<file path="config.mk">
export PLATFORM = asap7
export DESIGN_NAME = alu_serial_divider
export DESIGN_NICKNAME = d
export VERILOG_FILES = /design/src/rtl/alu_serial_divider.sv
export SDC_FILE = /design/constraint.sdc
export NUM_CORES = 1
export LEC_CHECK = 0
export BUFFER_PORTS_ARGS = -buffer_cell BUFx4_ASAP7_75t_R
export CAP_MARGIN = 30
export CORE_ASPECT_RATIO = 0.7
export CORE_MARGIN = 2.5
export CORE_UTILIZATION = 59
export CORNER = BC
export CTS_BUF_LIST = BUFx4_ASAP7_75t_R BUFx8_ASAP7_75t_R
export DETAILED_ROUTE_END_ITERATION = 16
export PLACE_DENSITY = 0.86
export SLEW_MARGIN = 20
export SYNTH_ARGS = -nofsm -noshare
export SYNTH_HDL_FRONTEND = slang
export SYNTH_SLANG_ARGS = --single-unit
</file>
<file path="constraint.sdc">
# times in ps, capacitances in fF
create_clock -name clk -period 260 [get_ports clk]
set_clock_uncertainty 10 [all_clocks]
set_input_delay 0 -clock clk [delete_from_list [all_inputs] [get_ports clk]]
set_output_delay 0 -clock clk [all_outputs]
set_load 2 [all_outputs]
</file>
<file path="src/rtl/alu_serial_divider.sv">
// Restoring serial divider: one quotient bit per clock, start/done handshake.
// Optional sign-magnitude sign handling enabled by `define ALU_DIVIDER_SIGN_EN.
module alu_serial_divider #(
  parameter int WIDTH = 4
) (
  input  logic             clk,
  input  logic             rst,
  input  logic             start,
  input  logic [WIDTH-1:0] a,
  input  logic [WIDTH-1:0] b,
`ifdef ALU_DIVIDER_SIGN_EN
  input  logic             a_sign,
  input  logic             b_sign,
  output logic             q_sign,
  output logic             r_sign,
`endif
  output logic             ready,
  output logic             busy,
  output logic             done,
  output logic [WIDTH-1:0] q,
  output logic [WIDTH-1:0] r,
  output logic             dz
);

  localparam int CW = $clog2(WIDTH);

  typedef enum logic [1:0] {IDLE, RUN, DONE} state_t;

  state_t           state_q, state_d;
  logic [WIDTH-1:0] dvd_q, dvd_d;
  logic [WIDTH-1:0] dvs_q, dvs_d;
  logic [WIDTH-1:0] p_q, p_d;
  logic [CW-1:0]    cnt_q, cnt_d;
  logic [WIDTH-1:0] quo_q, quo_d;
  logic [WIDTH-1:0] rem_q, rem_d;
  logic             dz_q, dz_d;
  logic [WIDTH:0]   step;
`ifdef ALU_DIVIDER_SIGN_EN
  logic             as_q, as_d, bs_q, bs_d, qs_q, qs_d, rs_q, rs_d;
`endif

  // The partial remainder always stays below the divisor, so only its low
  // WIDTH bits are stored; the extra bit exists only in the trial subtraction.
  function automatic logic [WIDTH:0] div_step(input logic [WIDTH-1:0] p,
                                              input logic             msb,
                                              input logic [WIDTH-1:0] dvs);
    logic [WIDTH:0] ps, t;
    ps = {p, msb};
    t  = ps - {1'b0, dvs};
    if (t[WIDTH]) return {ps[WIDTH-1:0], 1'b0};
    else          return {t[WIDTH-1:0], 1'b1};
  endfunction

  assign step = div_step(p_q, dvd_q[WIDTH-1], dvs_q);

  always_comb begin
    state_d = state_q;
    dvd_d   = dvd_q;
    dvs_d   = dvs_q;
    p_d     = p_q;
    cnt_d   = cnt_q;
    quo_d   = quo_q;
    rem_d   = rem_q;
    dz_d    = dz_q;
`ifdef ALU_DIVIDER_SIGN_EN
    as_d = as_q;
    bs_d = bs_q;
    qs_d = qs_q;
    rs_d = rs_q;
`endif
    case (state_q)
      IDLE, DONE: begin
        state_d = IDLE;
        if (start) begin
          if (b != '0) begin
            state_d = RUN;
            dvd_d   = a;
            dvs_d   = b;
            p_d     = '0;
            cnt_d   = CW'(WIDTH - 1);
`ifdef ALU_DIVIDER_SIGN_EN
            as_d = a_sign;
            bs_d = b_sign;
`endif
          end else begin
            state_d = DONE;
            quo_d   = '1;
            rem_d   = a;
            dz_d    = 1'b1;
`ifdef ALU_DIVIDER_SIGN_EN
            qs_d = 1'b0;
            rs_d = (a != '0) && a_sign;
`endif
          end
        end
      end
      RUN: begin
        dvd_d = {dvd_q[WIDTH-2:0], step[0]};
        p_d   = step[WIDTH:1];
        cnt_d = cnt_q - 1'b1;
        if (cnt_q == '0) begin
          state_d = DONE;
          quo_d   = {dvd_q[WIDTH-2:0], step[0]};
          rem_d   = step[WIDTH:1];
          dz_d    = 1'b0;
`ifdef ALU_DIVIDER_SIGN_EN
          qs_d = ({dvd_q[WIDTH-2:0], step[0]} != '0) && (as_q ^ bs_q);
          rs_d = (step[WIDTH:1] != '0) && as_q;
`endif
        end
      end
      default: state_d = IDLE;
    endcase
  end

  always_ff @(posedge clk) begin
    if (rst) begin
      state_q <= IDLE;
      dvd_q   <= '0;
      dvs_q   <= '0;
      p_q     <= '0;
      cnt_q   <= '0;
      quo_q   <= '0;
      rem_q   <= '0;
      dz_q    <= 1'b0;
`ifdef ALU_DIVIDER_SIGN_EN
      as_q <= 1'b0;
      bs_q <= 1'b0;
      qs_q <= 1'b0;
      rs_q <= 1'b0;
`endif
    end else begin
      state_q <= state_d;
      dvd_q   <= dvd_d;
      dvs_q   <= dvs_d;
      p_q     <= p_d;
      cnt_q   <= cnt_d;
      quo_q   <= quo_d;
      rem_q   <= rem_d;
      dz_q    <= dz_d;
`ifdef ALU_DIVIDER_SIGN_EN
      as_q <= as_d;
      bs_q <= bs_d;
      qs_q <= qs_d;
      rs_q <= rs_d;
`endif
    end
  end

  assign ready = (state_q == IDLE) || (state_q == DONE);
  assign busy  = (state_q == RUN);
  assign done  = (state_q == DONE);
  assign q     = quo_q;
  assign r     = rem_q;
  assign dz    = dz_q;
`ifdef ALU_DIVIDER_SIGN_EN
  assign q_sign = qs_q;
  assign r_sign = rs_q;
`endif

endmodule
</file>
==> results of run 1 <==
## how the worst min path moves through the flow
stage,endpoint,cells after the start,slack (ps)
2_1_floorplan,r[1]$_SDFFE_PP0P_,1,-13
3_3_place_gp,p_q[3]$_SDFFE_PP0P_,2,11
3_5_place_dp,p_q[3]$_SDFFE_PP0P_,2,11
4_1_cts,dvs_q[2]$_SDFFE_PP0P_,5,5
5_1_grt,dvs_q[2]$_SDFFE_PP0P_,5,5
6_report,dvs_q[2]$_SDFFE_PP0P_,5,5
## registers in the layout, indices dropped and copies added, names as in the netlist
signal	cells
dvd_q	4
dvs_q	4
p_q	4
q	4
r	4
cnt_q	2
state_q	2
dz	1
## cell usage after synthesis (all sizes together), types with 2 or more instances
cell type	n	area, um^2
OR5	3	0.350
NOR2	4	0.350
AO21	4	0.350
FA	2	0.408
OA211	8	0.933
BUF	9	0.802
AOI221	3	0.612
AND4	5	0.510
OR3	9	0.802
AOI211	6	1.05
AND5	2	0.233
NAND2	10	0.933
OR4	3	0.306
AND2	9	0.787
OA21	11	1.12
AO221	5	0.744
DFFHQN	25	7.29
OR2	2	0.175
INV	28	1.25
AO32	5	0.583
AND3	7	0.612
AOI21	4	0.467
## per-stage QoR
stage / instance area (um^2) / std cells
6_report: 26.5 / 249
5_1_grt: 26.5 / 249
4_1_cts: 26.4 / 248
3_5_place_dp: 24.2 / 220
3_3_place_gp: 24.2 / 220
2_1_floorplan: 21.4 / 169
## cells by family (layout without fill, tap and decap cells)
group | count (synthesis) | count (layout) | synth area share, %
AND/OR/NAND/NOR | 55 | 55 | 24.4
buffers and inverters | 37 | 83 | 9.59
flip-flops | 25 | 25 | 34.0
XOR/XNOR | 1 | 1 | 0.748
AO/OA/AOI/OAI | 49 | 49 | 29.4
adder cells (fa/ha/maj) | 2 | 2 | 1.90
## report_power, final
| group | leakage, nW | total (mW) | internal, mW | switching [mW] |
|---|---|---|---|---|
| Sequential | 4.06 | 0.177 | 0.163 | 0.0133 |
| Clock | 0.304 | 0.0817 | 0.0370 | 0.0447 |
| Combinational | 11.6 | 0.127 | 0.0626 | 0.0644 |
## cell type report
cell class                 count  area (um^2)
fill                         152         6.25
inverter                      28         1.25
tap                           34        0.991
sequential                    25         7.29
multi-input combinational    107         12.1
clock buffer                   4        0.408
timing repair buffer          51         4.43
## what timing repair did
action / 4_1_cts / 5_1_grt
setup buffers: 0 / 1
gates resized for setup: 0 / 0
setup endpoints to repair: 0 / 1
hold endpoints to repair: 17 / 0
hold buffers: 24 / 0
## worst register-to-register path, delay by kind of cell, from the launching register on
| family | cells | stage delay [ps] |
|---|---|---|
| AND/OR/NAND/NOR | 4 | 83 |
| AO/OA/AOI/OAI | 2 | 49 |
| flip-flops | 1 | 42 |
| buffers and inverters | 2 | 35 |
| adder cells (fa/ha/maj) | 1 | 19 |
## routing by layer
metal	up-vias	track usage, %	share of wire (%)
M2	967	11.4	36
M4	19	1.94	12
M3	143	10.5	49
M1	698	-	-
M6	0	0	0
M5	0	1.11	3.1
M7	-	0	0
==> impl_metrics.ini, run 1 <==
[cells_and_area]
final_cell_mix = 26 x INVx1, 26 x BUFx4, 25 x DFFHQNx1
fin_util_pct = 80.9
syn_to_final_growth_pct = 23.5
antenna_cells = 0
layout-drive-gt1-share_pct = 42.8
fin_nets = 229

[critical_path]
timing.reg2reg.setup_slack_ps = 10
critical_path_class = reg2reg
cp.arrival_ps = 268
worst-path-stages = 9
cp-startpoint = dvs_q[0]$_SDFFE_PP0P_
critPathBufInv = 2
crit_chain = INVx1 > AND2x2 > FAx1 > BUFx3 > NOR2x1 > AO221x2 > OR5x1 > AND4x1 > AOI221x1
slowest_stage = DFFHQNx1
cpPeakStageDelay_ps = 42
critPathLaunchType = flip-flop
end_kind = flip-flop
crit_family = simple AND/OR/NAND/NOR gates
cp.required_ps = 279
r2r-end = r[3]$_SDFFE_PP0P_
r2r-start = dvs_q[0]$_SDFFE_PP0P_
cp_max_fo = 7
reg2regPathDepth = 9
crit_end = r[3]$_SDFFE_PP0P_

[power]
power_density_nw_per_um2 = 14600
p_total_mw = 0.385
leakage_nw = 16.0
ir_worst_vdd_mv = 3.85

[sta]
whs_ps = 4.98
setup-tns-final_ps = 0
relSlewSlack_pct = 77.2
period_minus_slack_ps = 250
fin_crit_sh_pct = 96.1
tightest_slew_ps = 73.0
max_freq_mhz = 4000
final_hold_viol_count = 0
postLayoutSetupSlackWorst_ps = 10.2
rsz0062_at_grt = false
setup_viol = 0
slew_viol_final = 0

[run]
cap_violations = 0

[yosys]
seq_area_frac_synth_pct = 34.0
synthCells = 169
ys_types = 34
yosys_register_bits = 25
synthArstFlopShare_pct = 0
synthFlopType = DFFHQNx1
syn_nets = 182
synthesis.area_um2 = 21.4
synth_area_per_cell_um2 = 0.127
yosys_warnings = 1

[grt]
grt_pass1_wl_um = 835
track_usage_pct = 5.17
grt.overflow.total = 0
grt_pass1_vias = 1671
grt_max_degree = 18

[cts]
clk_latency_ps = 41
h-tree-depth = 1
clkTransAtPathRegs_ps = 20
clockBufferDepth = 2
cts_sinks = 25
cts_tree = done
cts_made_buffers = 3
cts_root_buffer = BUFx4

[detailed_routing]
wirelength_um = 522
m4_length_um = 65
wl_per_cell_um = 2.10
wl_m2_um = 186
drt-pass1-iter-count = 4
wl_m3_um = 254
drt_first_iter_violations = 53
via_count = 1827
drc = 0
drtAntennaViolNets = 0
viasPerCell = 7.34

[floorplanning]
die_w_um = 12.2
die-area_um2 = 123
start_util_pct = 65.5
die_height_um = 10.0
core_um2 = 32.7
io_pins = 23
rows = 17

[placement]
dp_slack_ps = 13.3
place_congestion = 0.535
io_buffer_count = 22
dp_hpwl_um = 380

[worst_hold_path]
hold_path.class = in2reg
hold_start = b[2]

[outcome]
status = complete, no violations
No activity file was read; power rests on OpenSTA's default activity.
==> inputs of run 2 (changes only) <==
--- a/config.mk
+++ b/config.mk
@@ -5,6 +5,7 @@
 export SDC_FILE = /design/constraint.sdc
 export NUM_CORES = 1
 export LEC_CHECK = 0
+export ABC_AREA = 1
 export BUFFER_PORTS_ARGS = -buffer_cell BUFx4_ASAP7_75t_R
 export CAP_MARGIN = 30
 export CORE_ASPECT_RATIO = 0.7
==> run 2 against run 1 <==
Compared with the run above: non-clock buffer count shrank 5; worst hold slack lost 3.6 ps; sequential share of layout area shrank 0.15 points; global-route usage shrank 1.0 points; largest power group unchanged; power grew 4.0%; via count shrank 15%; combinational power grew 16%; core utilization shrank 4.7 points; synthesized cell count grew 4.1%; sequential power is essentially flat; area after synthesis grew 1.6%; critical endpoint is now p_q[2]$_SDFFE_PP0P_; cell area grew 0.55%.
==> impl_metrics.ini, run 2 <==
[yosys]
synth_top_area_cell = DFFHQNx1
yosys.area.top_type_share_pct = 33.5
yosys_warnings = 1
yosysMostFrequentCell = AOI21x1
synthCells = 176
synthesis.area_um2 = 21.8
yosys_register_bits = 25
synth_area_per_cell_um2 = 0.124
seq_area_frac_synth_pct = 33.5
synthFlopType = DFFHQNx1
ys_types = 25
synthArstFlopShare_pct = 0
syn_nets = 189
yosys-top-cells-count = 29 x AOI21x1, 25 x DFFHQNx1, 24 x INVx1, 16 x NAND2x1, 15 x OAI21x1
synthTopCellsByArea = DFFHQNx1 33%, AOI21x1 16%, OAI21x1 8.0%

[outcome]
status = complete, no violations

[cts]
cts_sinks = 25
cts_made_buffers = 3
h-tree-depth = 1
clk_latency_ps = 40
clkTransAtPathRegs_ps = 19
cts_root_buffer = BUFx4
cts_resized = 0
clockBufferDepth = 2
cts_tree = done

[floorplanning]
die_w_um = 12.3
rows = 18
die-area_um2 = 124
die_height_um = 10.1
core_um2 = 34.9
start_util_pct = 62.4
io_pins = 23

[sta]
relSlewSlack_pct = 66.6
setup-tns-final_ps = 0
tightest_slew_ps = 107
postLayoutSetupSlackWorst_ps = 21.2
fin_crit_sh_pct = 91.8
period_minus_slack_ps = 239
rsz0062_at_grt = false
final_hold_viol_count = 0
slew_viol_final = 0
setup_viol = 0
whs_ps = 1.42
max_freq_mhz = 4190

[placement]
io_buffer_count = 22
dp_hpwl_um = 331
place_congestion = 0.530
dpl_cell_area_um2 = 24.6
dp_slack_ps = 25.0

[detailed_routing]
drt_first_iter_violations = 30
viasPerCell = 6.08
drtAntennaViolNets = 0
wl_per_cell_um = 1.58
drc = 0
via_count = 1562
drt-pass1-iter-count = 2
wirelength_um = 405

[cells_and_area]
nFillCells = 179
fin_nets = 235
final_common_cell = AOI21x1
syn_to_final_growth_pct = 22.2
antenna_cells = 0
final_cell_mix = 29 x AOI21x1, 26 x BUFx4, 25 x DFFHQNx1
layout-drive-gt1-share_pct = 39.4
stdcell_area_um2 = 26.6

[power]
leakage_nw = 16.2
power_density_nw_per_um2 = 15100
ir_worst_vdd_mv = 4.03

[critical_path]
cp.required_ps = 284
r2r-start = dvs_q[0]$_SDFFE_PP0P_
end_kind = flip-flop
r2r-end = p_q[2]$_SDFFE_PP0P_
cp_max_fo = 4
crit_end = p_q[2]$_SDFFE_PP0P_
reg2regPathDepth = 12
cp.arrival_ps = 263
cp-startpoint = dvs_q[0]$_SDFFE_PP0P_
timing.reg2reg.setup_slack_ps = 21
critical_path_class = reg2reg
critPathLaunchType = flip-flop

[grt]
grt.overflow.total = 0
grt_pass1_wl_um = 676
grt_pass1_vias = 1477
track_usage_pct = 4.14
grt_max_degree = 16

[worst_hold_path]
hold_path.class = in2reg

[run]
cap_violations = 0
[run 2: cell count changes in the layout (fill, tap and decap cells not counted), sizes merged, moves of 6 or more]
cell,change
NOR2,+14
AOI21,+25
OR3,-9
OA211,-8
OAI21,+14
NAND2,+8
AOI211,-6
[run 2: worst min path at each step]
stage,startpoint,to,slack [ps],cells after the start
global placement,rst,p_q[1]$_SDFFE_PP0P_,12,2
global route,b[1],dvs_q[1]$_SDFFE_PP0P_,2,5
finish,b[3],dvs_q[3]$_SDFFE_PP0P_,1,5
floorplan,a[3],r[3]$_SDFFE_PP0P_,-5,2
detailed placement,rst,p_q[0]$_SDFFE_PP0P_,12,2
CTS,b[3],dvs_q[3]$_SDFFE_PP0P_,1,5
[run 2: timing repair]
item | in CTS | in global routing
endpoints found under the hold margin | 20 | 0
setup buffers | 0 | 1
hold buffers | 21 | 0
setup endpoints to repair | 0 | 1
[run 2: power by group]
group	total [mW]	internal (mW)	switching, mW	leakage (nW)
Sequential	0.174	0.164	0.00953	4.06
Combinational	0.147	0.0635	0.0831	11.8
Clock	0.0809	0.0370	0.0439	0.304
Total	0.401	0.264	0.137	16.2
[run 2: cell type report]
type | count | area (um^2) | share of cell area (%)
multi-input cells | 113 | 12.2 | 45.8
clock buffers | 4 | 0.408 | 1.53
repair buffers | 46 | 4.04 | 15.2
inverters | 33 | 1.63 | 6.14
well taps | 36 | 1.05 | 3.95
flip-flops and latches | 25 | 7.29 | 27.4
[run 2: logic make-up (layout without fill, tap and decap cells)]
logic type      count (synthesis)  in the layout  synth area share [%]
fa+ha+maj                       2              2                  1.87
buf+inv                        38             83                  10.6
simple gates                   51             51                  22.9
xor+xnor                        2              2                  1.47
flops                          25             25                  33.5
compound gates                 58             58                  29.7
[run 2: metal layers]
metal,vias to the layer above,routed length [um],GRT usage (%)
M7,-,0,0
M6,0,0,0
M5,0,8,0.541
M4,20,40,2.28
M3,73,200,8.58
M2,832,156,8.55
M1,637,-,-
[run 2: worst max-delay path, stage by stage (launching register included)]
cell      delay [ps]
DFFHQNx1          41
INVx1             11
AND2x2            17
FAx1              23
BUFx3             23
NOR2x1             9
NOR2x1             9
AOI21x1           16
NAND2x1           20
AOI21x1           13
OAI21x1           12
AOI21x1           10
BUFx2             15
[run 2: through the flow]
stage          utilization, %  std cells  power (mW)
3_3_place_gp             70.4        231       0.315
2_1_floorplan               -        176       0.294
3_5_place_dp             70.4        231       0.318
4_1_cts                  76.0        256       0.400
6_report                 76.2        257       0.401
5_1_grt                  76.2        257       0.413
==> inputs of run 3 (changes only) <==
--- a/config.mk
+++ b/config.mk
@@ -10,11 +10,11 @@
 export CAP_MARGIN = 30
 export CORE_ASPECT_RATIO = 0.7
 export CORE_MARGIN = 2.5
-export CORE_UTILIZATION = 59
+export CORE_UTILIZATION = 60
 export CORNER = BC
 export CTS_BUF_LIST = BUFx4_ASAP7_75t_R BUFx8_ASAP7_75t_R
 export DETAILED_ROUTE_END_ITERATION = 16
-export PLACE_DENSITY = 0.86
+export PLACE_DENSITY = 0.87
 export SLEW_MARGIN = 20
 export SYNTH_ARGS = -nofsm -noshare
 export SYNTH_HDL_FRONTEND = slang
==> constraint.sdc (replaced) <==
# times in ps, capacitances in fF
create_clock -name clk -period 300 [get_ports clk]
set_clock_uncertainty 10 [all_clocks]
set_input_delay 0 -clock clk [delete_from_list [all_inputs] [get_ports clk]]
set_output_delay 0 -clock clk [all_outputs]
set_load 2 [all_outputs]
==> run 3 against run 2 <==
Compared with the run above: non-clock buffer count fell by 2; core utilization rose by 4.4 points; first-iteration DRC count fell by 23%; power fell by 14%; sequential share of layout area rose by 0.24 points; setup slack improved by 35 ps; maximum frequency fell by 2.2%; combinational power fell by 15%; final cell count fell by 1.6%; clock power fell by 14%; global-route usage rose by 0.34 points; sequential cell count did not move.
==> impl_metrics.ini, run 3 (synthesis gave the netlist of run 2 again) <==
[cells_and_area]
fin_nets = 233
fin_util_pct = 80.6
syn_to_final_growth_pct = 21.1
final_cell_mix = 29 x AOI21x1, 26 x BUFx4, 25 x DFFHQNx1
antenna_cells = 0
layout-drive-gt1-share_pct = 38.8
final_common_cell = AOI21x1

[floorplanning]
io_pins = 23
die_w_um = 12.2
rows = 17
die_height_um = 10.0
core_um2 = 32.7
die-area_um2 = 123
start_util_pct = 66.6

[critical_path]
cp.required_ps = 320
cpPeakStageDelay_ps = 50
cp.arrival_ps = 264
r2r-end = p_q[3]$_SDFFE_PP0P_
crit_end = p_q[3]$_SDFFE_PP0P_
cp_max_fo = 4
crit_family = simple AND/OR/NAND/NOR gates
critPathLaunchType = flip-flop
cpMostUsedCell = NAND2x1
critical_path_class = reg2reg
slowest_stage = DFFHQNx1
cp-startpoint = dvd_q[3]$_SDFFE_PP0P_
r2r-start = dvd_q[3]$_SDFFE_PP0P_
timing.reg2reg.setup_slack_ps = 56
critPathBufInv = 1
end_kind = flip-flop
crit_chain = AND2x2 > FAx1 > INVx1 > NAND2x1 > NAND2x1 > OAI21x1 > NAND2x1 > AOI21x1 > OAI21x1 > AOI21x1
reg2regPathDepth = 10
worst-path-stages = 10

[power]
ir_worst_vdd_mv = 3.61
p_total_mw = 0.346
power_density_nw_per_um2 = 13100
leakage_nw = 16.0

[cts]
cts_made_buffers = 3
h-tree-depth = 1
cts_sinks = 25
clkTransAtPathRegs_ps = 19
clockBufferDepth = 2
cts_root_buffer = BUFx4
cts_tree = done
clk_latency_ps = 40
cts_resized = 0

[detailed_routing]
drc = 0
wirelength_um = 431
viasPerCell = 6.24
via_count = 1579
wl_m2_um = 155
drtAntennaViolNets = 0
drt-pass1-iter-count = 2
m4_length_um = 60
wl_m3_um = 206
wl_per_cell_um = 1.70
drt_first_iter_violations = 23

[sta]
fin_crit_sh_pct = 81.4
setup_viol = 0
slew_viol_final = 0
setup-tns-final_ps = 0
relSlewSlack_pct = 65.9
tightest_slew_ps = 109
max_freq_mhz = 4100
whs_ps = 2.00
period_minus_slack_ps = 244
rsz0062_at_grt = false
final_hold_viol_count = 0
postLayoutSetupSlackWorst_ps = 55.9

[grt]
grt_pass1_wl_um = 722
grt_pass1_vias = 1501
grt_max_degree = 16
grt.overflow.total = 0
track_usage_pct = 4.48

[placement]
place_congestion = 0.531
io_buffer_count = 22
dp_slack_ps = 59.3
dp_hpwl_um = 342

[worst_hold_path]
hold_path.class = in2reg

[run]
cap_violations = 0

[outcome]
status = complete, no violations
## run 3: repair_timing
item	4_1_cts	5_1_grt
hold endpoints to repair	20	0
setup buffers	0	0
hold buffers	21	0
## run 3: final cells by class
type,count,area [um^2]
repair buffers,44,3.86
clock buffers,4,0.408
flip-flops and latches,25,7.29
fillers,156,6.34
inverters,33,1.63
multi-input cells,113,12.2
well taps,34,0.991
## run 3: worst min path at each step
stage	cells after the start	startpoint	to	slack [ps]
finish	5	b[1]	dvs_q[1]$_SDFFE_PP0P_	2
global route	5	b[1]	dvs_q[1]$_SDFFE_PP0P_	2
CTS	5	b[1]	dvs_q[1]$_SDFFE_PP0P_	1
detailed placement	2	rst	q[3]$_SDFFE_PP0P_	12
global placement	2	rst	q[3]$_SDFFE_PP0P_	12
floorplan	2	a[3]	r[3]$_SDFFE_PP0P_	-5
## run 3: power by group
part           leakage [nW]  switching [mW]  internal, mW
combinational          11.6          0.0715        0.0537
clock                 0.304          0.0377        0.0321
sequential             4.06         0.00912         0.142
total                  16.0           0.118         0.228
## run 3: per-layer routing
metal	share of wire [%]	global-route usage [%]
M2	36	9.32
M3	48	8.89
M4	14	2.59
M5	2.1	0.878
M6	0	0
M7	0	0
## run 3: through the flow
step           cells  instance area (um^2)
2_1_floorplan    176                  21.8
3_3_place_gp     228                  24.4
3_5_place_dp     228                  24.4
4_1_cts          253                  26.4
5_1_grt          253                  26.4
6_report         253                  26.4
## run 3: worst min-delay path, stage by stage
cell    delay (ps)
BUFx2           10
BUFx4           17
AND3x1          11
AO21x1          12
AND2x2          14
